This run uses the IHP SG13G2 PDK with a modified .lib file. The gates' delay, capacitance and power values were changed, so the results differ from those of the original IHP SG13G2. The other PDK files (.lef, .gds, wire RC) are unchanged.

===== src/rtl/ft_pkg.sv =====
`default_nettype none
// +----------------------------------------------------------------------------+
// | ft_pkg : CRC-8 constants, slot geometry and FSM encoding shared by the     |
// |          weight encoder and the neuron-side checker.                       |
// | Rev 1.0                                                                    |
// +----------------------------------------------------------------------------+
package ft_pkg;

   localparam int           CRC_W    = 8;
   localparam logic [7:0]   CRC_POLY = 8'h07;
   localparam int           WEIGHT_W = 16;
   localparam int           SLOT_W   = WEIGHT_W + CRC_W;

   typedef logic [2:0] state_t;

   localparam logic [2:0] ST_IDLE    = 3'd0;
   localparam logic [2:0] ST_SHIFT   = 3'd1;
   localparam logic [2:0] ST_STORE   = 3'd2;
   localparam logic [2:0] ST_VALID   = 3'd3;
   localparam logic [2:0] ST_REFRESH = 3'd4;

endpackage
`default_nettype wire


===== src/rtl/crc8_serial.sv =====
`default_nettype none
// +----------------------------------------------------------------------------+
// | crc8_serial : bit-serial MSB-first CRC, init 0, no reflection/final XOR.   |
// | Rev 1.0                                                                    |
// +----------------------------------------------------------------------------+
module crc8_serial #(
   parameter int            cl   = 8,
   parameter logic [cl-1:0] POLY = 8'h07
) (
   input  logic          clk,
   input  logic          rst_n,
   input  logic          clr,
   input  logic          en,
   input  logic          bit_in,
   output logic [cl-1:0] crc
);

   logic w_fb;

   assign w_fb = crc[cl-1] ^ bit_in;

   // clr wins over en so a new message can start on the same edge a store happens
   always_ff @(posedge clk or negedge rst_n) begin
      if (!rst_n) begin
         crc <= '0;
      end else if (clr) begin
         crc <= '0;
      end else if (en) begin
         crc <= {crc[cl-2:0], 1'b0} ^ (w_fb ? POLY : '0);
      end
   end

endmodule
`default_nettype wire


===== src/rtl/wcrc_encoder.sv =====
`default_nettype none
// +----------------------------------------------------------------------------+
// | wcrc_encoder : packs M weights as {weight, crc} slots on the Wcrc bus and  |
// |                re-encodes all slots from a shadow copy on rfflag.          |
// | Rev 1.0                                                                    |
// +----------------------------------------------------------------------------+
module wcrc_encoder
   import ft_pkg::*;
#(
   parameter int            M    = 8,
   parameter int            n    = WEIGHT_W,
   parameter int            cl   = CRC_W,
   parameter logic [cl-1:0] POLY = CRC_POLY
) (
   input  logic                  clk,
   input  logic                  rst_n,
   input  logic [n-1:0]          w_data,
   input  logic                  w_valid,
   output logic                  w_ready,
   input  logic                  rfflag,
   output logic [M*(n+cl)-1:0]   Wcrc,
   output logic                  wcrc_valid,
   output logic                  busy
);

   localparam int SW    = n + cl;
   localparam int IDX_W = (M > 1) ? $clog2(M) : 1;
   localparam int BIT_W = (n > 1) ? $clog2(n) : 1;

   localparam logic [IDX_W-1:0] c_last_idx = IDX_W'(M - 1);
   localparam logic [BIT_W-1:0] c_last_bit = BIT_W'(n - 1);

   state_t            r_state;
   logic [IDX_W-1:0]  r_idx;
   logic [BIT_W-1:0]  r_bitcnt;
   logic              r_refresh;
   logic [n-1:0]      r_shadow [M];
   logic [SW-1:0]     r_slot   [M];

   logic              w_accept;
   logic              w_shift_en;
   logic              w_clr;
   logic              w_bit;
   logic [cl-1:0]     w_crc;

   assign w_ready    = (r_state == ST_IDLE);
   assign wcrc_valid = (r_state == ST_VALID);
   assign busy       = (r_state == ST_SHIFT) || (r_state == ST_STORE) || (r_state == ST_REFRESH);

   assign w_accept   = w_valid && w_ready;
   assign w_shift_en = (r_state == ST_SHIFT) || (r_state == ST_REFRESH);
   // Clearing on every store is harmless: the slot captures the CRC before the edge
   assign w_clr      = w_accept || (r_state == ST_STORE) || ((r_state == ST_VALID) && rfflag);
   assign w_bit      = r_shadow[r_idx][r_bitcnt];

   crc8_serial #(
      .cl   (cl),
      .POLY (POLY)
   ) u_crc (
      .clk    (clk),
      .rst_n  (rst_n),
      .clr    (w_clr),
      .en     (w_shift_en),
      .bit_in (w_bit),
      .crc    (w_crc)
   );

   always_ff @(posedge clk or negedge rst_n) begin
      if (!rst_n) begin
         r_state   <= ST_IDLE;
         r_idx     <= '0;
         r_bitcnt  <= '0;
         r_refresh <= 1'b0;
      end else begin
         case (r_state)
            ST_IDLE: begin
               if (w_valid) begin
                  r_bitcnt <= c_last_bit;
                  r_state  <= ST_SHIFT;
               end
            end
            ST_SHIFT, ST_REFRESH: begin
               if (r_bitcnt == '0) begin
                  r_state <= ST_STORE;
               end else begin
                  r_bitcnt <= r_bitcnt - 1'b1;
               end
            end
            ST_STORE: begin
               r_bitcnt <= c_last_bit;
               if (r_idx == c_last_idx) begin
                  r_idx     <= '0;
                  r_refresh <= 1'b0;
                  r_state   <= ST_VALID;
               end else begin
                  r_idx   <= r_idx + 1'b1;
                  r_state <= r_refresh ? ST_REFRESH : ST_IDLE;
               end
            end
            ST_VALID: begin
               if (rfflag) begin
                  r_refresh <= 1'b1;
                  r_idx     <= '0;
                  r_bitcnt  <= c_last_bit;
                  r_state   <= ST_REFRESH;
               end
            end
            default: r_state <= ST_IDLE;
         endcase
      end
   end

   always_ff @(posedge clk or negedge rst_n) begin
      if (!rst_n) begin
         for (int i = 0; i < M; i++) begin
            r_shadow[i] <= '0;
            r_slot[i]   <= '0;
         end
      end else begin
         if (w_accept) begin
            r_shadow[r_idx] <= w_data;
         end
         if (r_state == ST_STORE) begin
            r_slot[r_idx] <= {r_shadow[r_idx], w_crc};
         end
      end
   end

   for (genvar g = 0; g < M; g++) begin : g_pack
      assign Wcrc[g*SW +: SW] = r_slot[g];
   end

endmodule
`default_nettype wire


===== config.mk =====
export PLATFORM = ihp-sg13g2
export DESIGN_NAME = wcrc_encoder
export DESIGN_NICKNAME = d
export VERILOG_FILES = /design/src/rtl/ft_pkg.sv /design/src/rtl/crc8_serial.sv /design/src/rtl/wcrc_encoder.sv
export SDC_FILE = /design/constraint.sdc
export NUM_CORES = 1
export LEC_CHECK = 0
export BUFFER_PORTS_ARGS = -buffer_cell sg13g2_buf_2
export CORE_UTILIZATION = 40
export CTS_BUF_LIST = sg13g2_buf_4 sg13g2_buf_8 sg13g2_buf_16
export DETAILED_ROUTE_END_ITERATION = 7
export GPL_ROUTABILITY_DRIVEN = 0
export LIB_FILES = /design/modified/sg13g2_stdcell_typ_1p20V_25C.lib
export REMOVE_ABC_BUFFERS = 1
export SYNTH_ARGS = -nofsm -noshare
export SYNTH_HDL_FRONTEND = slang
export SYNTH_SLANG_ARGS = --single-unit

===== constraint.sdc =====
create_clock -name clk -period 2.3 [get_ports clk]
set_clock_uncertainty 0.15 [all_clocks]
set_input_delay 0.23 -clock clk [delete_from_list [all_inputs] [get_ports clk]]
set_output_delay 0.23 -clock clk [all_outputs]
set_load 0.03 [all_outputs]

===== ihp-sg13g2_excerpts/config.mk =====
# From ihp-sg13g2/config.mk (excerpt)
# The design's config.mk overrides what is set with ?=.
export DONT_USE_CELLS += \
sg13g2_lgcp_1 \
sg13g2_sighold \
sg13g2_slgcp_1 \
sg13g2_dfrbp_2
export IO_PLACER_V ?= Metal2
export IO_PLACER_H ?= Metal3
export MIN_ROUTING_LAYER    ?= Metal2
export MAX_ROUTING_LAYER    ?= Metal5

===== ihp-sg13g2_excerpts/tech.lef =====
# From ihp-sg13g2/lef/sg13g2_tech.lef (excerpt)
LAYER Metal2
  TYPE ROUTING ;
  DIRECTION VERTICAL ;
  PITCH 0.48 ;
  WIDTH 0.20 ;
END Metal2
LAYER Metal3
  TYPE ROUTING ;
  DIRECTION HORIZONTAL ;
  PITCH 0.42 ;
  WIDTH 0.20 ;
END Metal3
LAYER Metal4
  TYPE ROUTING ;
  DIRECTION VERTICAL ;
  PITCH 0.48 ;
  WIDTH 0.20 ;
END Metal4
LAYER Metal5
  TYPE ROUTING ;
  DIRECTION HORIZONTAL ;
  PITCH 0.42 ;
  WIDTH 0.20 ;
END Metal5
# From ihp-sg13g2/lef/sg13g2_stdcell.lef (excerpt)
SITE CoreSite
  CLASS CORE ;
  SIZE 0.48 BY 3.78 ;
END CoreSite

===== ihp-sg13g2_excerpts/setRC.tcl =====
# From ihp-sg13g2/setRC.tcl (excerpt)
# Resistance in kohm and capacitance in pF, per um of wire. Final timing uses extracted values instead.
set_layer_rc -layer Metal2 -resistance 2.53519E-03 -capacitance 1.69121E-04
set_layer_rc -layer Metal3 -resistance 1.54329E-03 -capacitance 1.82832E-04
set_layer_rc -layer Metal4 -resistance 6.31424E-04 -capacitance 1.66454E-04
set_layer_rc -layer Metal5 -resistance 6.84051E-04 -capacitance 8.57431E-05
set_wire_rc -signal -resistance 2.07259E-03 -capacitance 1.73072E-04
set_wire_rc -clock -resistance 2.48603E-03 -capacitance 1.44812E-04

===== ihp-sg13g2_excerpts/modified/cells.lib =====
/* modified .lib (not the original values) */
/* An excerpt, not the whole library; the values are the modified ones that the flow read. Cells:
   for some kinds of gate, the type with the most total area after synthesis of the first run. It
   also covers part of the worst setup path after synthesis of the first run. Some of that path's
   arcs have their delay table, with only the index points near the path's slews and loads. Where
   several tables fit an arc's edges, the slowest sets its delay; tables that set no delay on this
   path are left out. The other tables are samples, cut to their first index points. Everything else
   is left out. */
/* /design/modified/sg13g2_stdcell_typ_1p20V_25C.lib (modified) */
library (sg13g2_stdcell_typ_1p20V_25C) {
  delay_model : table_lookup;
  capacitive_load_unit (1,pf);
  leakage_power_unit : "1pW";
  time_unit : "1ns";
  voltage_unit : "1V";
  nom_voltage : 1.2;
  power_lut_template (POWER_7x7ds1) {
    variable_1 : input_transition_time;
    variable_2 : total_output_net_capacitance;
  }
  lu_table_template (TIMING_DELAY_7x7ds1) {
    variable_1 : input_net_transition;
    variable_2 : total_output_net_capacitance;
  }
  power_lut_template (passive_POWER_7x1ds1) {
    variable_1 : input_transition_time;
  }
  cell (sg13g2_a21oi_1) {
    area : 9.072;
    cell_leakage_power : 121.346;
    pin (Y) {
      direction : "output";
      function : "!((A1*A2)+B1)";
      max_capacitance : 0.3;
    }
    pin (A1) {
      direction : "input";
      capacitance : 0.00277281;
      rise_capacitance : 0.00274705;
      fall_capacitance : 0.00279857;
    }
    pin (A2) {
      direction : "input";
      capacitance : 0.00280553;
      rise_capacitance : 0.00284815;
      fall_capacitance : 0.00276291;
    }
    pin (B1) {
      direction : "input";
      capacitance : 0.00264803;
      rise_capacitance : 0.0027129;
      fall_capacitance : 0.00258317;
    }
  }
  cell (sg13g2_a221oi_1) {
    area : 14.5152;
    pin (Y) {
      direction : "output";
      function : "!((A1*A2)+(B1*B2)+C1)";
      max_capacitance : 0.3;
      timing () {
        related_pin : "A1";
        timing_sense : negative_unate;
        timing_type : combinational;
        when : "(A2 * B1 * !B2 * !C1)";
        cell_rise (TIMING_DELAY_7x7ds1) {
          index_1 ("0.0186, 0.0966, 0.174");
          index_2 ("0.001, 0.0234");
          values ( \
            "0.192222, 0.55323", \
            "0.243247, 0.60804", \
            "0.27866, 0.649355" \
          );
        }
      }
    }
    pin (A1) {
      direction : "input";
      capacitance : 0.00272923;
      rise_capacitance : 0.00270595;
      fall_capacitance : 0.0027525;
    }
    pin (A2) {
      direction : "input";
      capacitance : 0.00276227;
      rise_capacitance : 0.0028067;
      fall_capacitance : 0.00271785;
    }
    pin (B1) {
      direction : "input";
      capacitance : 0.00269057;
      rise_capacitance : 0.00268291;
      fall_capacitance : 0.00269822;
    }
    pin (B2) {
      direction : "input";
      capacitance : 0.00277894;
      rise_capacitance : 0.00283843;
      fall_capacitance : 0.00271946;
    }
    pin (C1) {
      direction : "input";
      capacitance : 0.00262743;
      rise_capacitance : 0.0026987;
      fall_capacitance : 0.00255616;
    }
  }
  cell (sg13g2_and2_1) {
    area : 9.072;
    cell_leakage_power : 97.7031;
    pin (X) {
      direction : "output";
      function : "(A*B)";
      max_capacitance : 0.3;
    }
    pin (A) {
      direction : "input";
      capacitance : 0.00289852;
      rise_capacitance : 0.00290058;
      fall_capacitance : 0.00289644;
    }
    pin (B) {
      direction : "input";
      capacitance : 0.00289118;
      rise_capacitance : 0.00295203;
      fall_capacitance : 0.00283032;
    }
  }
  cell (sg13g2_and4_1) {
    area : 14.5152;
    pin (X) {
      direction : "output";
      function : "(A*B*C*D)";
      max_capacitance : 0.3;
      timing () {
        related_pin : "C";
        timing_sense : positive_unate;
        timing_type : combinational;
        cell_rise (TIMING_DELAY_7x7ds1) {
          index_1 ("0.174, 0.3294, 0.6408");
          index_2 ("0.001, 0.0234, 0.039");
          values ( \
            "0.209684, 0.305341, 0.356826", \
            "0.24807, 0.347295, 0.399179", \
            "0.305323, 0.410765, 0.46345" \
          );
        }
      }
    }
    pin (A) {
      direction : "input";
      capacitance : 0.00270154;
      rise_capacitance : 0.0026863;
      fall_capacitance : 0.00271678;
    }
    pin (B) {
      direction : "input";
      capacitance : 0.0028452;
      rise_capacitance : 0.0028845;
      fall_capacitance : 0.00280589;
    }
    pin (C) {
      direction : "input";
      capacitance : 0.00283996;
      rise_capacitance : 0.00288987;
      fall_capacitance : 0.00279005;
    }
    pin (D) {
      direction : "input";
      capacitance : 0.00284903;
      rise_capacitance : 0.0029097;
      fall_capacitance : 0.00278835;
    }
  }
  cell (sg13g2_buf_1) {
    area : 7.2576;
    cell_leakage_power : 123.555;
    pin (X) {
      direction : "output";
      function : "A";
      max_capacitance : 0.3;
    }
    pin (A) {
      direction : "input";
      capacitance : 0.00215022;
      rise_capacitance : 0.00217809;
      fall_capacitance : 0.00212235;
    }
  }
  cell (sg13g2_buf_4) {
    area : 14.5152;
    pin (X) {
      direction : "output";
      function : "A";
      max_capacitance : 1.2;
      timing () {
        related_pin : "A";
        timing_sense : positive_unate;
        timing_type : combinational;
        cell_rise (TIMING_DELAY_7x7ds1) {
          index_1 ("0.0186, 0.0966");
          index_2 ("0.001, 0.0936");
          values ( \
            "0.0708627, 0.146472", \
            "0.112562, 0.189354" \
          );
        }
      }
    }
    pin (A) {
      direction : "input";
      capacitance : 0.00351704;
      rise_capacitance : 0.00366624;
      fall_capacitance : 0.00336785;
    }
  }
  cell (sg13g2_dfrbpq_1) {
    area : 48.9888;
    cell_leakage_power : 505.411;
    pin (Q) {
      direction : "output";
      function : "IQ";
      max_capacitance : 0.3;
      timing () {
        related_pin : "CLK";
        timing_sense : non_unate;
        timing_type : rising_edge;
        cell_rise (TIMING_DELAY_7x7ds1) {
          index_1 ("0.0186, 0.0966");
          index_2 ("0.001, 0.0234");
          values ( \
            "0.181322, 0.257005", \
            "0.224904, 0.301254" \
          );
        }
      }
    }
    pin (CLK) {
      direction : "input";
      capacitance : 0.00249271;
      rise_capacitance : 0.00267242;
      fall_capacitance : 0.00228306;
      internal_power () {
        rise_power (passive_POWER_7x1ds1) {
          index_1 ("0.0186, 0.0966, 0.174");
          values ( \
            "0.0101631, 0.00980766, 0.00983195" \
          );
        }
      }
    }
    pin (D) {
      direction : "input";
      capacitance : 0.00127766;
      rise_capacitance : 0.00126858;
      fall_capacitance : 0.00128675;
    }
    pin (RESET_B) {
      direction : "input";
      capacitance : 0.00457799;
      rise_capacitance : 0.00458693;
      fall_capacitance : 0.00457054;
    }
    ff (IQ,IQN) {
      clear : "RESET_B'";
      clocked_on : "CLK";
      next_state : "D";
    }
  }
  cell (sg13g2_inv_1) {
    area : 5.4432;
    cell_leakage_power : 76.8639;
    pin (Y) {
      direction : "output";
      function : "!(A)";
      max_capacitance : 0.3;
      timing () {
        related_pin : "A";
        timing_sense : negative_unate;
        timing_type : combinational;
        cell_rise (TIMING_DELAY_7x7ds1) {
          index_1 ("0.0186, 0.0966");
          index_2 ("0.001, 0.0234");
          values ( \
            "0.0320809, 0.132439", \
            "0.0621401, 0.198711" \
          );
        }
      }
    }
    pin (A) {
      direction : "input";
      capacitance : 0.00381371;
      rise_capacitance : 0.00388254;
      fall_capacitance : 0.00374489;
    }
  }
  cell (sg13g2_mux2_1) {
    area : 18.144;
    cell_leakage_power : 280.826;
    pin (X) {
      direction : "output";
      function : "(!S*A0)+(S*A1)";
      max_capacitance : 0.3;
      internal_power () {
        related_pin : "S";
        rise_power (POWER_7x7ds1) {
          index_1 ("0.0186, 0.0966, 0.174");
          index_2 ("0.001, 0.0234");
          values ( \
            "0.00462915, 0.00482326", \
            "0.00458257, 0.00476683", \
            "0.00456666, 0.00471481" \
          );
        }
      }
    }
    pin (A0) {
      direction : "input";
      capacitance : 0.00305861;
      rise_capacitance : 0.00310531;
      fall_capacitance : 0.00301189;
    }
    pin (A1) {
      direction : "input";
      capacitance : 0.00317307;
      rise_capacitance : 0.00321959;
      fall_capacitance : 0.00312655;
    }
    pin (S) {
      direction : "input";
      capacitance : 0.00555534;
      rise_capacitance : 0.00560625;
      fall_capacitance : 0.00550443;
    }
  }
  cell (sg13g2_mux4_1) {
    area : 38.1024;
    pin (X) {
      direction : "output";
      function : "(A0*(!S0*!S1))+(A1*(S0*!S1))+(A2*(!S0*S1))+(A3*(S0*S1))";
      max_capacitance : 0.3;
      timing () {
        related_pin : "S0";
        timing_sense : negative_unate;
        timing_type : combinational;
        when : "(A2 * !A3 * S1)";
        cell_fall (TIMING_DELAY_7x7ds1) {
          index_1 ("0.0186, 0.0966");
          index_2 ("0.001, 0.0234");
          values ( \
            "0.214319, 0.303357", \
            "0.257871, 0.346754" \
          );
        }
      }
    }
    pin (A0) {
      direction : "input";
      capacitance : 0.00306064;
      rise_capacitance : 0.00310847;
      fall_capacitance : 0.00301281;
    }
    pin (A1) {
      direction : "input";
      capacitance : 0.00303571;
      rise_capacitance : 0.00308061;
      fall_capacitance : 0.00299083;
    }
    pin (A2) {
      direction : "input";
      capacitance : 0.00305916;
      rise_capacitance : 0.00310508;
      fall_capacitance : 0.00301323;
    }
    pin (A3) {
      direction : "input";
      capacitance : 0.00312709;
      rise_capacitance : 0.00317173;
      fall_capacitance : 0.00308244;
    }
    pin (S0) {
      direction : "input";
      capacitance : 0.00907366;
      rise_capacitance : 0.0108137;
      fall_capacitance : 0.00733359;
    }
    pin (S1) {
      direction : "input";
      capacitance : 0.00551985;
      rise_capacitance : 0.00558063;
      fall_capacitance : 0.00545908;
    }
  }
  cell (sg13g2_nand2_1) {
    area : 7.2576;
    cell_leakage_power : 70.6837;
    pin (Y) {
      direction : "output";
      function : "!(A*B)";
      max_capacitance : 0.3;
      timing () {
        related_pin : "A";
        timing_sense : negative_unate;
        timing_type : combinational;
        cell_rise (TIMING_DELAY_7x7ds1) {
          index_1 ("0.0186, 0.0966, 0.174");
          index_2 ("0.001, 0.0234, 0.039");
          values ( \
            "0.0229452, 0.0877289, 0.131397", \
            "0.0441427, 0.130808, 0.176034", \
            "0.0547211, 0.164941, 0.215568" \
          );
        }
      }
    }
    pin (A) {
      direction : "input";
      capacitance : 0.0034054;
      rise_capacitance : 0.00345462;
      fall_capacitance : 0.00335618;
    }
    pin (B) {
      direction : "input";
      capacitance : 0.00351418;
      rise_capacitance : 0.00365332;
      fall_capacitance : 0.00337504;
    }
  }
  cell (sg13g2_nor2_1) {
    area : 7.2576;
    cell_leakage_power : 58.0465;
    pin (Y) {
      direction : "output";
      function : "!(A+B)";
      max_capacitance : 0.3;
    }
    pin (A) {
      direction : "input";
      capacitance : 0.00398329;
      rise_capacitance : 0.00394596;
      fall_capacitance : 0.00402063;
    }
    pin (B) {
      direction : "input";
      capacitance : 0.00382397;
      rise_capacitance : 0.00392053;
      fall_capacitance : 0.0037274;
    }
  }
  cell (sg13g2_nor4_1) {
    area : 10.8864;
    pin (Y) {
      direction : "output";
      function : "!(A+B+C+D)";
      max_capacitance : 0.3;
      timing () {
        related_pin : "D";
        timing_sense : negative_unate;
        timing_type : combinational;
        cell_rise (TIMING_DELAY_7x7ds1) {
          index_1 ("0.0186, 0.0966, 0.174");
          index_2 ("0.001, 0.0234, 0.039");
          values ( \
            "0.0990825, 0.473551, 0.728488", \
            "0.133079, 0.508962, 0.765091", \
            "0.159484, 0.546634, 0.802546" \
          );
        }
      }
    }
    pin (A) {
      direction : "input";
      capacitance : 0.00391264;
      rise_capacitance : 0.00386764;
      fall_capacitance : 0.00395763;
    }
    pin (B) {
      direction : "input";
      capacitance : 0.00393393;
      rise_capacitance : 0.00392197;
      fall_capacitance : 0.00394588;
    }
    pin (C) {
      direction : "input";
      capacitance : 0.00389375;
      rise_capacitance : 0.00391188;
      fall_capacitance : 0.00387561;
    }
    pin (D) {
      direction : "input";
      capacitance : 0.00371069;
      rise_capacitance : 0.00383104;
      fall_capacitance : 0.00359036;
    }
  }
  cell (sg13g2_o21ai_1) {
    area : 9.072;
    cell_leakage_power : 113.976;
    pin (Y) {
      direction : "output";
      function : "!((A1+A2)*B1)";
      max_capacitance : 0.3;
      timing () {
        related_pin : "A2";
        timing_sense : negative_unate;
        timing_type : combinational;
        cell_fall (TIMING_DELAY_7x7ds1) {
          index_1 ("0.0186, 0.0966");
          index_2 ("0.001, 0.0234");
          values ( \
            "0.0499394, 0.169765", \
            "0.0794583, 0.214301" \
          );
        }
      }
      internal_power () {
        related_pin : "B1";
        rise_power (POWER_7x7ds1) {
          index_1 ("0.0186, 0.0966");
          index_2 ("0.001, 0.0234");
          values ( \
            "0.001519, 0.00197964", \
            "0.00138144, 0.00176794" \
          );
        }
      }
    }
    pin (A1) {
      direction : "input";
      capacitance : 0.00394471;
      rise_capacitance : 0.00405309;
      fall_capacitance : 0.00383634;
    }
    pin (A2) {
      direction : "input";
      capacitance : 0.0039085;
      rise_capacitance : 0.00412722;
      fall_capacitance : 0.00368978;
    }
    pin (B1) {
      direction : "input";
      capacitance : 0.00375527;
      rise_capacitance : 0.00386056;
      fall_capacitance : 0.00364998;
    }
  }
  cell (sg13g2_or2_1) {
    area : 9.072;
    cell_leakage_power : 155.108;
    pin (X) {
      direction : "output";
      function : "(A+B)";
      max_capacitance : 0.3;
      timing () {
        related_pin : "A";
        timing_sense : positive_unate;
        timing_type : combinational;
        cell_rise (TIMING_DELAY_7x7ds1) {
          index_1 ("0.0186, 0.0966");
          index_2 ("0.001, 0.0234");
          values ( \
            "0.0924414, 0.200639", \
            "0.15339, 0.262446" \
          );
        }
      }
    }
    pin (A) {
      direction : "input";
      capacitance : 0.00254281;
      rise_capacitance : 0.00253308;
      fall_capacitance : 0.00255254;
    }
    pin (B) {
      direction : "input";
      capacitance : 0.00236603;
      rise_capacitance : 0.00241943;
      fall_capacitance : 0.00231263;
    }
  }
  cell (sg13g2_xnor2_1) {
    area : 14.5152;
    cell_leakage_power : 165.552;
    pin (Y) {
      direction : "output";
      function : "!(A^B)";
      max_capacitance : 0.3;
    }
    pin (A) {
      direction : "input";
      capacitance : 0.00657749;
      rise_capacitance : 0.00661633;
      fall_capacitance : 0.00653866;
    }
    pin (B) {
      direction : "input";
      capacitance : 0.00595332;
      rise_capacitance : 0.00597824;
      fall_capacitance : 0.0059284;
    }
  }
  cell (sg13g2_xor2_1) {
    area : 14.5152;
    pin (X) {
      direction : "output";
      function : "(A^B)";
      max_capacitance : 0.3;
      timing () {
        related_pin : "B";
        timing_sense : positive_unate;
        timing_type : combinational;
        when : "!A";
        cell_rise (TIMING_DELAY_7x7ds1) {
          index_1 ("0.0186, 0.0966");
          index_2 ("0.001, 0.0234");
          values ( \
            "0.102557, 0.278585", \
            "0.145461, 0.324465" \
          );
        }
      }
    }
    pin (A) {
      direction : "input";
      capacitance : 0.00672197;
      rise_capacitance : 0.00680197;
      fall_capacitance : 0.00664195;
    }
    pin (B) {
      direction : "input";
      capacitance : 0.00600866;
      rise_capacitance : 0.00610362;
      fall_capacitance : 0.00591371;
    }
  }
}

(results with the modified .lib)
After elaboration in Yosys (flattened, before gate mapping)
Cells that the tools add are included.

Magnitude comparators: 3. Equal/unequal tests: 10. Reductions and logical operators: 18. Bitwise gates (word level): 3. Add/sub/neg operators: 2. Muxes and demuxes: 30.

Operators with widths (number): 192-bit bitwise mux (1); 128-bit bitwise mux (1); 24-bit demux with 3-bit select (1); 16-bit binary-select mux with 3-bit select (1); 16-bit demux with 3-bit select (1); 16-bit 2-to-1 mux (3); 24-bit 2-to-1 mux (1); 3-bit 2-to-1 mux (8); 8-bit 2-to-1 mux (2); 4-bit case mux with 4 select lines (1); 4-bit 2-to-1 mux (3); 3-bit case mux with 4 select lines (1); 2-bit != test (second input constant) (4); 8-bit bitwise XOR (1); 3-bit by 2-bit == test with 1-bit output (second input constant) (2); 3-bit == test (second input constant) (2); 3-bit case mux with 2 select lines (1); 3-bit AND reduction (2); 1-bit logical OR (5); 4-bit by 5-bit < comparator with 1-bit output (second input constant) (1); 1-bit binary-select mux with 4-bit select (1); 4-bit >= comparator (second input constant) (1); 4-bit zero test (1); 4-bit by 1-bit < comparator with 1-bit output (second input constant) (1); 15 further kinds (20).

Logic and storage cells: 87. Register bits after elaboration: 339. Input bits: 20. Output and inout bits: 195.

Logic depth before layout (Yosys ltp)
Gate-level depths: netlist of the first run.

Word-level depth: 11. Depth in mapped cells: 13. Gate-level depth less buffers: 8.

Modules after synthesis
Synthesis of the first run repeated with hierarchy kept, for this count alone.

Cell total of the unflattened synthesis: 1165. Area total of the unflattened synthesis: 26763.8 um2.

By module, submodules not included: wcrc_encoder (seq. area each 16215.3 um2, area an instance 26074.3 um2, cells each 1125, times used 1); crc8_serial (seq. area each 391.9 um2, area an instance 689.5 um2, cells each 40, times used 1).

Worst setup path before layout of the first run
Ideal clock, no wire load.

Path type: reg2reg. From: reg r_idx[1]. To: reg u_crc.crc[0]. Path buffers: 4. Setup slack: 86 ps. Clock period less this slack: 2214 ps. Library setup time: 147 ps. Arrival time: 1916 ps. Required time: 2003 ps. Cell stages (with the launch flop): 13. Path through: dfrbpq_1 buf_16 buf_16 buf_16 mux4_1 and2_1 nor4_1 a221oi_1 a221oi_1 and4_1 buf_4 xor2_1 o21ai_1.

Cells in the longest elaborated chain, start to end: 11.

Ends and longest elaborated chain: from (decl) (RTL line wcrc_encoder.sv:34) `logic [IDX_W-1:0] r_idx;`; from (signal assigned) (RTL line wcrc_encoder.sv:96) `r_idx <= r_idx + 1'b1;`; 3-bit inverter with 4-bit output (implied by the code) (RTL line wcrc_encoder.sv:54) `assign w_bit = r_shadow[r_idx][r_bitcnt];`; 16-bit binary-select mux with 3-bit select (RTL line wcrc_encoder.sv:54); 16-bit 2-to-1 mux (implied by the code) (2 in a row) (RTL line wcrc_encoder.sv:54); 1-bit binary-select mux with 4-bit select (RTL line wcrc_encoder.sv:54); 1-bit 2-to-1 mux (implied by the code) (RTL line wcrc_encoder.sv:54); 1-bit bitwise XOR (RTL line crc8_serial.sv:20) `assign w_fb = crc[cl-1] ^ bit_in;`; 3-bit 2-to-1 mux (RTL line crc8_serial.sv:29) `crc <= {crc[cl-2:0], 1'b0} ^ (w_fb ? POLY : '0);`; 8-bit bitwise XOR (RTL line crc8_serial.sv:29); 8-bit 2-to-1 mux (RTL line crc8_serial.sv:28) `end else if (en) begin`; 8-bit 2-to-1 mux (RTL line crc8_serial.sv:26) `end else if (clr) begin`; to (signal assigned) (RTL line crc8_serial.sv:29); to (decl) (RTL line crc8_serial.sv:15) `output logic [cl-1:0] crc`.

Every way passes these cells. The select of a mux whose other input is x is not followed. A chain may end at the register's enable or synchronous reset.

Worst setup path in the final report of the first run
From: reg r_idx[1]. To: reg u_crc.crc[1].

The elaborated chain is that of the path after synthesis.

The excerpt's cells in the synthesized netlist of the first run
Cells by type: dfrbpq_1 (number 339, total area 16607.2 um2); mux2_1 (number 201, total area 3646.9 um2); o21ai_1 (number 170, total area 1542.2 um2); nand2_1 (number 174, total area 1262.8 um2); mux4_1 (number 15, total area 571.5 um2); buf_1 (number 70, total area 508.0 um2); nor2_1 (number 37, total area 268.5 um2); buf_4 (number 14, total area 203.2 um2); a21oi_1 (number 16, total area 145.2 um2); or2_1 (number 11, total area 99.8 um2); a221oi_1 (number 6, total area 87.1 um2); and2_1 (number 8, total area 72.6 um2); xnor2_1 (number 4, total area 58.1 um2); inv_1 (number 10, total area 54.4 um2); and4_1 (number 2, total area 29.0 um2); xor2_1 (number 2, total area 29.0 um2); nor4_1 (number 2, total area 21.8 um2); types not in the excerpt (20) (number 122, total area 1473.1 um2); all cells (number 1203, total area 26680.5 um2).

Slew, load and delay along the worst setup path after synthesis of the first run
Ideal clock, no wire load.

Path type: reg2reg. Launch clock arrival: 0.0000 ns.

Arc by arc: dfrbpq_1 (arc CLK -> Q, edge in and out rise -> rise, input transition 0.0000 ns, output load 0.0165 pF, arc delay 0.2231 ns); buf_16 (arc A -> X, edge in and out rise -> rise, input transition 0.0888 ns, output load 0.1008 pF, arc delay 0.1099 ns); buf_16 (arc A -> X, edge in and out rise -> rise, input transition 0.0414 ns, output load 0.0724 pF, arc delay 0.0812 ns); buf_16 (arc A -> X, edge in and out rise -> rise, input transition 0.0328 ns, output load 0.0612 pF, arc delay 0.0748 ns); mux4_1 (arc S0 -> X, edge in and out rise -> fall, input transition 0.0297 ns, output load 0.0028 pF, arc delay 0.2278 ns); and2_1 (arc B -> X, edge in and out fall -> fall, input transition 0.0418 ns, output load 0.0073 pF, arc delay 0.0996 ns); nor4_1 (arc D -> Y, edge in and out fall -> rise, input transition 0.0386 ns, output load 0.0027 pF, arc delay 0.1362 ns); a221oi_1 (arc C1 -> Y, edge in and out rise -> fall, input transition 0.1534 ns, output load 0.0028 pF, arc delay 0.1209 ns); a221oi_1 (arc A1 -> Y, edge in and out fall -> rise, input transition 0.1485 ns, output load 0.0029 pF, arc delay 0.2981 ns); and4_1 (arc C -> X, edge in and out rise -> rise, input transition 0.1919 ns, output load 0.0037 pF, arc delay 0.2256 ns); buf_4 (arc A -> X, edge in and out rise -> rise, input transition 0.0492 ns, output load 0.0193 pF, arc delay 0.1023 ns); xor2_1 (arc B -> X, edge in and out rise -> rise, input transition 0.0377 ns, output load 0.0041 pF, arc delay 0.1377 ns); o21ai_1 (arc A2 -> Y, edge in and out rise -> fall, input transition 0.0909 ns, output load 0.0013 pF, arc delay 0.0790 ns).

Arrival time: 1.9162 ns. Required time: 2.0026 ns. Setup slack: 0.0864 ns.

(results with the modified .lib)
==> results of run 1 <==
-- worst min path at each step --
stage,start,endpoint,slack [ps]
3_3_place_gp,Wcrc[52],Wcrc[52],170
6_report,w_data[5],r_shadow[5],30
2_1_floorplan,u_crc.crc[2],u_crc.crc[2],170
4_1_cts,w_data[5],r_shadow[117],10
5_1_grt,w_data[5],r_shadow[117],9
3_5_place_dp,Wcrc[123],Wcrc[123],180
-- cells by family after synthesis --
logic type	count (synthesis)	share of synthesized area
AO/OA/AOI/OAI	204	0.07187
XOR/XNOR	6	0.003264
buffers and inverters	124	0.04774
flip-flops	339	0.6224
multiplexers	217	0.1589
AND/OR/NAND/NOR	313	0.09582
-- area by class of cell --
class	instances	area [um^2]
Clock buffer	57	2390
Multi-Input combinational cell	740	8858
Sequential cell	339	16610
Clock inverter	1	10.89
Inverter	12	76.20
Fill cell	3547	33030
Timing Repair Buffer	483	4307
-- routing by layer --
| layer | track usage | up-vias |
|---|---|---|
| Metal1 | - | 5298 |
| Metal2 | 0.1957 | 5077 |
| Metal3 | 0.1552 | 154 |
| Metal4 | 0.003728 | 2 |
| Metal5 | 0 | - |
-- per-stage QoR --
stage	setup WS, ps	TNS, ps	util	hold WS, ps	instances
after global routing	-164.1	-408.2	0.4941	8.653	1632
final	-65.95	-157.0	0.4941	31.61	1632
after CTS	-7.981	-7.981	0.4920	12.25	1622
after detailed placement	-217.8	-613.3	0.4521	177.7	1559
after global placement	-103.3	-267.6	0.4521	171.9	1559
after floorplan	-1684	-250710	-	169.9	1091
-- sequential cells by signal, summed over array words and instances (netlist names) --
signal / count
r_shadow: 128
r_bitcnt: 4
r_idx: 3
Wcrc: 192
r_state: 3
u_crc.crc: 8
r_refresh: 1
-- worst max-delay path: cells and delay by family (launching register included) --
family | cells | cell delay (ps)
AOI/OAI and AO/OA | 4 | 850
and+or+nand+nor | 1 | 310
muxes | 1 | 260
buffers and inverters | 3 | 250
DFF | 1 | 240
xor gates and xnor gates | 1 | 140
-- report_power, final --
group	internal (mW)	total (mW)	switching (mW)
clock network	2.77	4.43	1.65
logic	2.16	6.40	4.24
registers	10.3	11.4	1.04
-- placed cells by master, fill, tap and decap left out, types with 7 or more instances in the layout --
cell,count
sg13g2_and2_1,8
sg13g2_mux2_1,201
sg13g2_a21oi_1,10
sg13g2_mux4_1,15
sg13g2_buf_1,219
sg13g2_nand2b_1,16
sg13g2_nor2_1,36
sg13g2_or2_1,10
sg13g2_o21ai_1,170
sg13g2_nand2_1,174
sg13g2_buf_16,51
sg13g2_buf_2,240
sg13g2_nand3_1,22
sg13g2_a21oi_2,7
sg13g2_dfrbpq_1,337
sg13g2_nor2_2,7
sg13g2_buf_4,10
sg13g2_inv_1,10
sg13g2_buf_8,20
-- what timing repair did --
item                                    4_1_cts  5_1_grt
pin swaps                                    15       10
gates resized for setup                      20        7
endpoints found under the setup margin        3       14
setup buffers                                 5       10
==> impl_metrics.toml, run 1 <==
[run_status]
run_status = "finished, violations left"
violated_checks = "setup timing"

[power]
power_leakage_nw = 2948
design_power_total_mw = 22.21
power.density_cell_area_nw_per_um2 = 688.6
vdd_ir_drop_max_uv = 7616

[clock_tree]
clock_tree.root_cell = "sg13g2_buf_8"
post_cts_hold_buffer_count = 0
tritoncts_clock_tree = "built"
clk_transition_reported_paths_ps = 30
cts_made_buffers = 52
worst_skew_pair.late_latency_ps = 320
maximum_root_to_sink_buffer_count = 3
clock_sink_count = 339
htreeDepth = 3

[die]
placement_rows = 67
core_region_area_um2 = 65280
floorplan.die_area_um2 = 86000
tapCellCount = 0
fp.dieW_um = 293.3
fp.dieH_um = 293.3
initial_utilization = 0.4087
number_of_top_level_pins = 215

[detailed_routing]
via_count = 10530
drt_iter0_drc = 605
drc = 0
metal4_length_um = 1259
highest-signal-layer = "Metal5"
route.layer.metal2.wl_um = 28650
vias_per_cell = 6.453
drtPass1Iterations = 5
detailroute.wirelength.metal3_um = 29290
wire_length_reported_by_the_detailed_router_um = 59240
drt.antenna.violating_nets = 0
routedWlPerCell_um = 36.30

[critical_path]
critical_path.reg2reg.startpoint = "r_idx[1]"
worst-path-max-fanout = 6
r2r-end = "u_crc.crc[1]"
critical_path.slowest_cell = "sg13g2_a221oi_1"
crit_path_cell_trace = "buf_16 -> buf_8 -> buf_8 -> mux4_1 -> a21oi_2 -> a221oi_1 -> a221oi_1 -> and4_2 -> xnor2_1 -> o21ai_1"
reg2reg_slack_ps = -70
crit_path_start_kind = "flip-flop"
critPathKind = "reg -> reg"
worst_r2r_path_depth = 10
critPathArrivalTime_ps = 2360
cp_slowest_stage_delay_ps = 360
crit_path_end = "u_crc.crc[1]"
critPathCaptureType = "flip-flop"
required_time_at_the_worst_slack_endpoint_ps = 2300
startpoint = "r_idx[1]"

[yosys]
synth_area_leader_cell = "sg13g2_dfrbpq_1"
yosys_warnings = 1
ys_types = 37
post-synth-top-count-cell = "sg13g2_dfrbpq_1"
synth_top_area_share = 0.6224
summed_instance_area_of_the_synthesized_netlist_um2 = 26680
synth_area_per_cell_um2 = 22.18
synthTopCellsByArea = "sg13g2_dfrbpq_1, sg13g2_mux2_1, sg13g2_o21ai_1"
synth.yosys.seq_area_share = 0.6224
netlist_instances = 1203
postSynth.topFlopCell = "sg13g2_dfrbpq_1"
post_synth_most_frequent_cells = "sg13g2_dfrbpq_1, sg13g2_mux2_1, sg13g2_nand2_1"
yosys_reg_bits = 339

[global_route]
grt_antenna_before_repair = 0
wire_length_of_the_first_global_routing_pass_um = 87160
track_usage = 0.08780
remaining_overflow_grt = 0
largest_net_degree_at_the_start_of_global_routing = 9
first_global_vias = 11130

[timing]
timing.final.crit_period_ps = 2366
finalMaxSlewViolations = 0
number_of_max_fanout_violations_in_the_final_report = 0
setup_viol_count_final = 3
fin_crit_sh = 1.029
unrepaired_setup_endpoints_after_global_routing = "true"
maxClockFrequency_mhz = 422.7
timing_hold_violations_final = 0
maxSlewHeadroom = 0.7158
post_route_worst_setup_slack_ps = -65.95
tightestPinTransition_ps = 712.7

[cells_and_area]
antenna-diode-count = 0
drive_gt1_frac = 0.2138
fin_nets = 1648
syn2layout_area_growth_pct = 20.88
fin_area_um2 = 32250

[min_path]
min_delay_path_depth = 2
min_path_type = "in -> reg"

[run]
maxCapViolations = 0

[place]
detailed_place_hpwl_um = 45110
postPlaceCellArea_um2 = 29510
io_buffer_count = 214
Note: power is estimated with default switching activity, not from simulation.
==> inputs of run 2 (changes only) <==
--- a/config.mk
+++ b/config.mk
@@ -8,2 +8,3 @@
 export BUFFER_PORTS_ARGS = -buffer_cell sg13g2_buf_2
+export CAP_MARGIN = 10
 export CORE_UTILIZATION = 40
@@ -12,2 +13,3 @@
 export GPL_ROUTABILITY_DRIVEN = 0
+export GPL_TIMING_DRIVEN = 1
 export LIB_FILES = /design/modified/sg13g2_stdcell_typ_1p20V_25C.lib
--- a/constraint.sdc
+++ b/constraint.sdc
@@ -4,2 +4,2 @@
 set_output_delay 0.23 -clock clk [all_outputs]
-set_load 0.03 [all_outputs]
+set_load 0.1 [all_outputs]
(results with the modified .lib)
==> run 2 against run 1 <==
The flow still finishes with violations (setup timing). Core utilization shrank 0.36 points. First-iteration DRC count fell by 23%. Via count decreased by 1.4%. Count of clock-buffer cells in the layout is the same. Worst hold slack better by 2.3 ps. Clock power hardly changed. Largest power group unchanged.
==> impl_metrics.toml, run 2 (synthesis results as in run 1) <==
[global_route]
grt_antenna_before_repair = 0
wire_length_of_the_first_global_routing_pass_um = 85300
remaining_overflow_grt = 0
largest_net_degree_at_the_start_of_global_routing = 9
first_global_vias = 11040
track_usage = 0.08570

[detailed_routing]
drtPass1Iterations = 4
via_count = 10390
vias_per_cell = 6.408
drt_iter0_drc = 465
drc = 0
wire_length_reported_by_the_detailed_router_um = 58010
routedWlPerCell_um = 35.79
drt.antenna.violating_nets = 0

[cells_and_area]
final.fill_count = 3603
fin_nets = 1637
mostFrequentLayoutCells = "sg13g2_dfrbpq_1, sg13g2_buf_2, sg13g2_buf_1, sg13g2_mux2_1, sg13g2_nand2_1"
largest_register_ff_count = 192
drive_gt1_frac = 0.2116
final_cell_count_no_fill = 1621
antenna-diode-count = 0
mostFrequentLayoutCell = "sg13g2_dfrbpq_1"
postLayoutCoreUtil = 0.4905
syn2layout_area_growth_pct = 20.01

[critical_path]
reg2reg_slack_ps = -40
critPathMostFrequentCell = "sg13g2_buf_2"
critPathKind = "reg -> reg"
crit_path_cell_trace = "buf_16 -> buf_8 -> buf_2 -> mux4_1 -> nor2_1 -> a221oi_1 -> buf_2 -> a22oi_1 -> a21o_1 -> and4_2 -> xnor2_1 -> o21ai_1"
worst_r2r_path_depth = 12
cp_slowest_stage_delay_ps = 280
r2r-end = "u_crc.crc[1]"
crit_path_end = "u_crc.crc[1]"
critPathCaptureType = "flip-flop"
crit_path_start_kind = "flip-flop"
critPathArrivalTime_ps = 2330
critical_path.reg2reg.startpoint = "r_idx[1]"
worst-path-max-fanout = 8
required_time_at_the_worst_slack_endpoint_ps = 2300
critical_path.slowest_cell = "sg13g2_a21o_1"
startpoint = "r_idx[1]"

[clock_tree]
post_cts_hold_buffer_count = 0
htreeDepth = 3
cts_made_buffers = 52
maximum_root_to_sink_buffer_count = 3
clock_tree.root_cell = "sg13g2_buf_8"
worst_skew_pair.late_latency_ps = 310
clk_transition_reported_paths_ps = 30
clock_sink_count = 339
tritoncts_clock_tree = "built"

[power]
switchingPower_mw = 9.755
design_power_total_mw = 24.97
power_leakage_nw = 2951
vdd_ir_drop_max_uv = 13030
fraction_of_power_spent_switching_nets = 0.3906
portion_of_total_power_attributed_to_the_clock_network = 0.177
sequential_power_share = 0.455
power.combinational.fraction = 0.367
power.density_cell_area_nw_per_um2 = 779.9
cellInternalPower_mw = 15.21

[place]
numPlacedInstances = 1557
io_buffer_count = 214
detailed_place_hpwl_um = 44780

[timing]
number_of_max_fanout_violations_in_the_final_report = 0
finalMaxSlewViolations = 0
hold_ws_ps = 33.95
setup_viol_count_final = 3
tightestPinTransition_ps = 686.0
post_route_worst_setup_slack_ps = -37.61
unrepaired_setup_endpoints_after_global_routing = "true"
maxSlewHeadroom = 0.7264
maxClockFrequency_mhz = 427.8
timing_hold_violations_final = 0
final_layout_setup_total_negative_slack_ps = -85.47
timing.final.crit_period_ps = 2338
fin_crit_sh = 1.016

[die]
floorplan.die_area_um2 = 86000
core_region_area_um2 = 65280
fp.dieW_um = 293.3
initial_utilization = 0.4087
number_of_top_level_pins = 215
placement_rows = 67
tapCellCount = 0
fp.dieH_um = 293.3

[run_status]
run_status = "finished, violations left"
violated_checks = "setup timing"

[run]
maxCapViolations = 0

[min_path]
min_path_type = "in -> async"
==> run 2: cell count changes in the layout (fill, tap and decap cells not counted), sizes merged <==
cell  before  now
buf      540  529
==> run 2: stage by stage <==
step / setup WS (ps) / instance area, um^2
6_report: -37.61 / 32020
5_1_grt: -187.5 / 32020
4_1_cts: -55.63 / 31920
3_5_place_dp: -189.6 / 29470
3_3_place_gp: -139.4 / 29470
2_1_floorplan: -1684 / 25480
==> run 2: layout make-up <==
cell class / instances / area, um^2 / area share
clock buffers: 57 / 2390 / 0.07463
repair buffers: 472 / 4111 / 0.1284
clock inverters: 1 / 10.89 / 0.0003400
multi-input cells: 740 / 8822 / 0.2755
inverters: 12 / 76.20 / 0.002380
flip-flops and latches: 339 / 16610 / 0.5188
==> run 2: worst max-delay path, delay by kind of cell (launching register included) <==
| family | cells | cell delay, ps |
|---|---|---|
| XOR/XNOR | 1 | 140 |
| AND/OR/NAND/NOR | 2 | 370 |
| flip-flops | 1 | 240 |
| buffers and inverters | 4 | 390 |
| AO/OA/AOI/OAI | 4 | 640 |
| multiplexers | 1 | 240 |
==> run 2: how the worst min path moves through the flow <==
stage,startpoint,to
after floorplan,u_crc.crc[2],u_crc.crc[2]
after global placement,Wcrc[125],Wcrc[125]
after detailed placement,Wcrc[105],Wcrc[105]
after CTS,rst_n,Wcrc[103]
after global routing,rst_n,Wcrc[103]
final,rst_n,Wcrc[103]
==> run 2: metal layers <==
layer   wire length [um]  GRT usage
Metal2             27870     0.1928
Metal3             28900     0.1529
Metal4              1240          0
Metal5                 7          0
==> run 2: power by group through the flow <==
stage	combinational, mW	sequential [mW]	clock, mW
detailed placement	9.09	11.4	0
finish	9.17	11.4	4.43
CTS	9.14	11.4	4.44
global placement	8.98	11.4	0
floorplan	2.60	15.1	0
global route	9.73	11.6	4.64
==> run 2: what timing repair did <==
item,in CTS,in global routing
pin swaps,6,6
hold endpoints to repair,0,0
gates cloned,0,0
setup endpoints to repair,3,7
setup buffers,1,5
gates resized for setup,9,6
==> inputs of run 3 (changes only) <==
Settings changed: CORE_MARGIN set to 24, CORE_UTILIZATION 40 to 35.
(results with the modified .lib)
==> run 3 against run 2 <==
The run still ends with setup timing unresolved. Worst hold slack is essentially flat. Flip-flop and latch count is the same. Count of clock-buffer cells in the layout is the same. Final cell count shrank 0.74%. Critical path depth shrank 3. Worst setup slack lost 31 ps. Total power grew 0.36%. Register-to-register slack lost 30 ps. Sequential power is essentially flat. Critical endpoint is now u_crc.crc[0]. Highest routed layer unchanged.
==> impl_metrics.toml, run 3 (synthesis results as in run 1) <==
[detailed_routing]
drtPass1Iterations = 5
wire_length_reported_by_the_detailed_router_um = 60720
drt_iter0_drc = 541
metal4_length_um = 1279
via_count = 10470
drt.antenna.violating_nets = 0
drc = 0
detailroute.wirelength.metal3_um = 30360
route.layer.metal2.wl_um = 28980
routedWlPerCell_um = 37.74
vias_per_cell = 6.508

[min_path]
hold_end = "r_shadow[78]"
hold_path_startpoint = "w_data[14]"
min_path_type = "in -> reg"
min_delay_path_depth = 2

[timing]
unrepaired_setup_endpoints_after_global_routing = "true"
number_of_max_fanout_violations_in_the_final_report = 0
final_layout_setup_total_negative_slack_ps = -193.2
setup_viol_count_final = 3
fin_crit_sh = 1.030
finalMaxSlewViolations = 0
maxSlewHeadroom = 0.8483
maxClockFrequency_mhz = 422.1
tightestPinTransition_ps = 380.3
timing.final.crit_period_ps = 2369
post_route_worst_setup_slack_ps = -68.83
timing_hold_violations_final = 0

[die]
placement_rows = 72
floorplan.die_area_um2 = 105000
tapCellCount = 0
initial_utilization = 0.3552
core_region_area_um2 = 75120
number_of_top_level_pins = 215
fp.dieW_um = 324.1
fp.dieH_um = 324.1

[critical_path]
cp_slowest_stage_delay_ps = 380
critPathKind = "reg -> reg"
critPathMostFrequentCell = "sg13g2_a221oi_1"
critical_path.reg2reg.startpoint = "r_idx[1]"
reg2reg_slack_ps = -70
required_time_at_the_worst_slack_endpoint_ps = 2320
critical_path.slowest_cell = "sg13g2_a221oi_1"
critPathCaptureType = "flip-flop"
crit_path_cell_trace = "buf_16 -> mux4_1 -> and2_2 -> nor4_2 -> a221oi_1 -> a221oi_1 -> and4_2 -> xor2_1 -> o21ai_1"
r2r-end = "u_crc.crc[0]"
worst-path-max-fanout = 8
worst_r2r_path_depth = 9
critPathArrivalTime_ps = 2390
crit_path_start_kind = "flip-flop"
startpoint = "r_idx[1]"

[cells_and_area]
mostFrequentLayoutCells = "sg13g2_dfrbpq_1, sg13g2_buf_2, sg13g2_mux2_1, sg13g2_buf_1, sg13g2_nand2_1"
fin_area_um2 = 31970
largest_register_ff_count = 192
mostFrequentLayoutCell = "sg13g2_dfrbpq_1"
antenna-diode-count = 0
final_cell_count_no_fill = 1609
final.fill_count = 4326
drive_gt1_frac = 0.2132
syn2layout_area_growth_pct = 19.82
fin_nets = 1625

[power]
sequential_power_share = 0.453
power_leakage_nw = 3784
switchingPower_mw = 9.856
cellInternalPower_mw = 15.20
power.density_cell_area_nw_per_um2 = 783.9
portion_of_total_power_attributed_to_the_clock_network = 0.177
design_power_total_mw = 25.06
power.combinational.fraction = 0.370
vdd_ir_drop_max_uv = 15350
fraction_of_power_spent_switching_nets = 0.3933

[global_route]
track_usage = 0.07286
first_global_vias = 11190
largest_net_degree_at_the_start_of_global_routing = 9
remaining_overflow_grt = 0
grt_antenna_before_repair = 0
wire_length_of_the_first_global_routing_pass_um = 88920

[clock_tree]
clk_transition_reported_paths_ps = 20
tritoncts_clock_tree = "built"
clock_sink_count = 339
cts_made_buffers = 52
htreeDepth = 3
maximum_root_to_sink_buffer_count = 3
worst_skew_pair.late_latency_ps = 320
clock_tree.root_cell = "sg13g2_buf_8"

[place]
detailed_place_hpwl_um = 47280
postPlaceCellArea_um2 = 29390
io_buffer_count = 214
numPlacedInstances = 1539

[run]
maxCapViolations = 0

[run_status]
run_status = "finished, violations left"
violated_checks = "setup timing"
[run 3: repair_timing]
action,4_1_cts,5_1_grt
setup endpoints to repair,3,13
gates resized for setup,9,7
hold buffers,0,0
setup buffers,8,4
pin swaps,11,4
[run 3: how the worst max path moves through the flow]
stage / end / slack (ps) / cells past startpoint
2_1_floorplan: u_crc.crc[0] / -1680 / 7
3_3_place_gp: u_crc.crc[0] / -140 / 11
3_5_place_dp: u_crc.crc[0] / -190 / 11
4_1_cts: u_crc.crc[0] / -20 / 9
5_1_grt: u_crc.crc[0] / -160 / 9
6_report: u_crc.crc[0] / -70 / 9
[run 3: layout make-up]
class | count | area (um^2) | share of cell area
inverters | 12 | 76.20 | 0.002384
multi-input cells | 740 | 8847 | 0.2767
flip-flops and latches | 339 | 16610 | 0.5195
clock inverters | 1 | 10.89 | 0.0003405
clock buffers | 57 | 2390 | 0.07474
repair buffers | 460 | 4037 | 0.1263
[run 3: stage by stage]
step	utilization	hold WS [ps]	setup WS, ps
floorplan	-	169.9	-1684
global placement	0.3913	171.9	-140.3
detailed placement	0.3913	175.3	-192.4
CTS	0.4246	16.82	-17.79
global route	0.4256	14.38	-158.1
finish	0.4256	33.90	-68.83
[run 3: power by group through the flow]
stage / registers, mW / logic [mW] / clock network [mW]
2_1_floorplan: 15.1 / 2.60 / 0
3_3_place_gp: 11.4 / 9.08 / 0
3_5_place_dp: 11.4 / 9.18 / 0
4_1_cts: 11.4 / 9.27 / 4.44
5_1_grt: 11.5 / 9.84 / 4.64
6_report: 11.3 / 9.28 / 4.43
[run 3: critical path, delay by kind of cell (launching register included)]
family                 cells  cell delay (ps)
XOR/XNOR                   1              190
buffers and inverters      1              100
AND/OR/NAND/NOR            3              640
AO/OA/AOI/OAI              3              670
multiplexers               1              240
flip-flops                 1              230
[run 3: per-layer routing]
layer / up-vias / part of all wire / track usage
Metal5: - / 0.0016 / 0.0002891
Metal4: 9 / 0.021 / 0.001706
Metal2: 5050 / 0.48 / 0.1592
Metal3: 170 / 0.50 / 0.1324
Metal1: 5242 / - / -
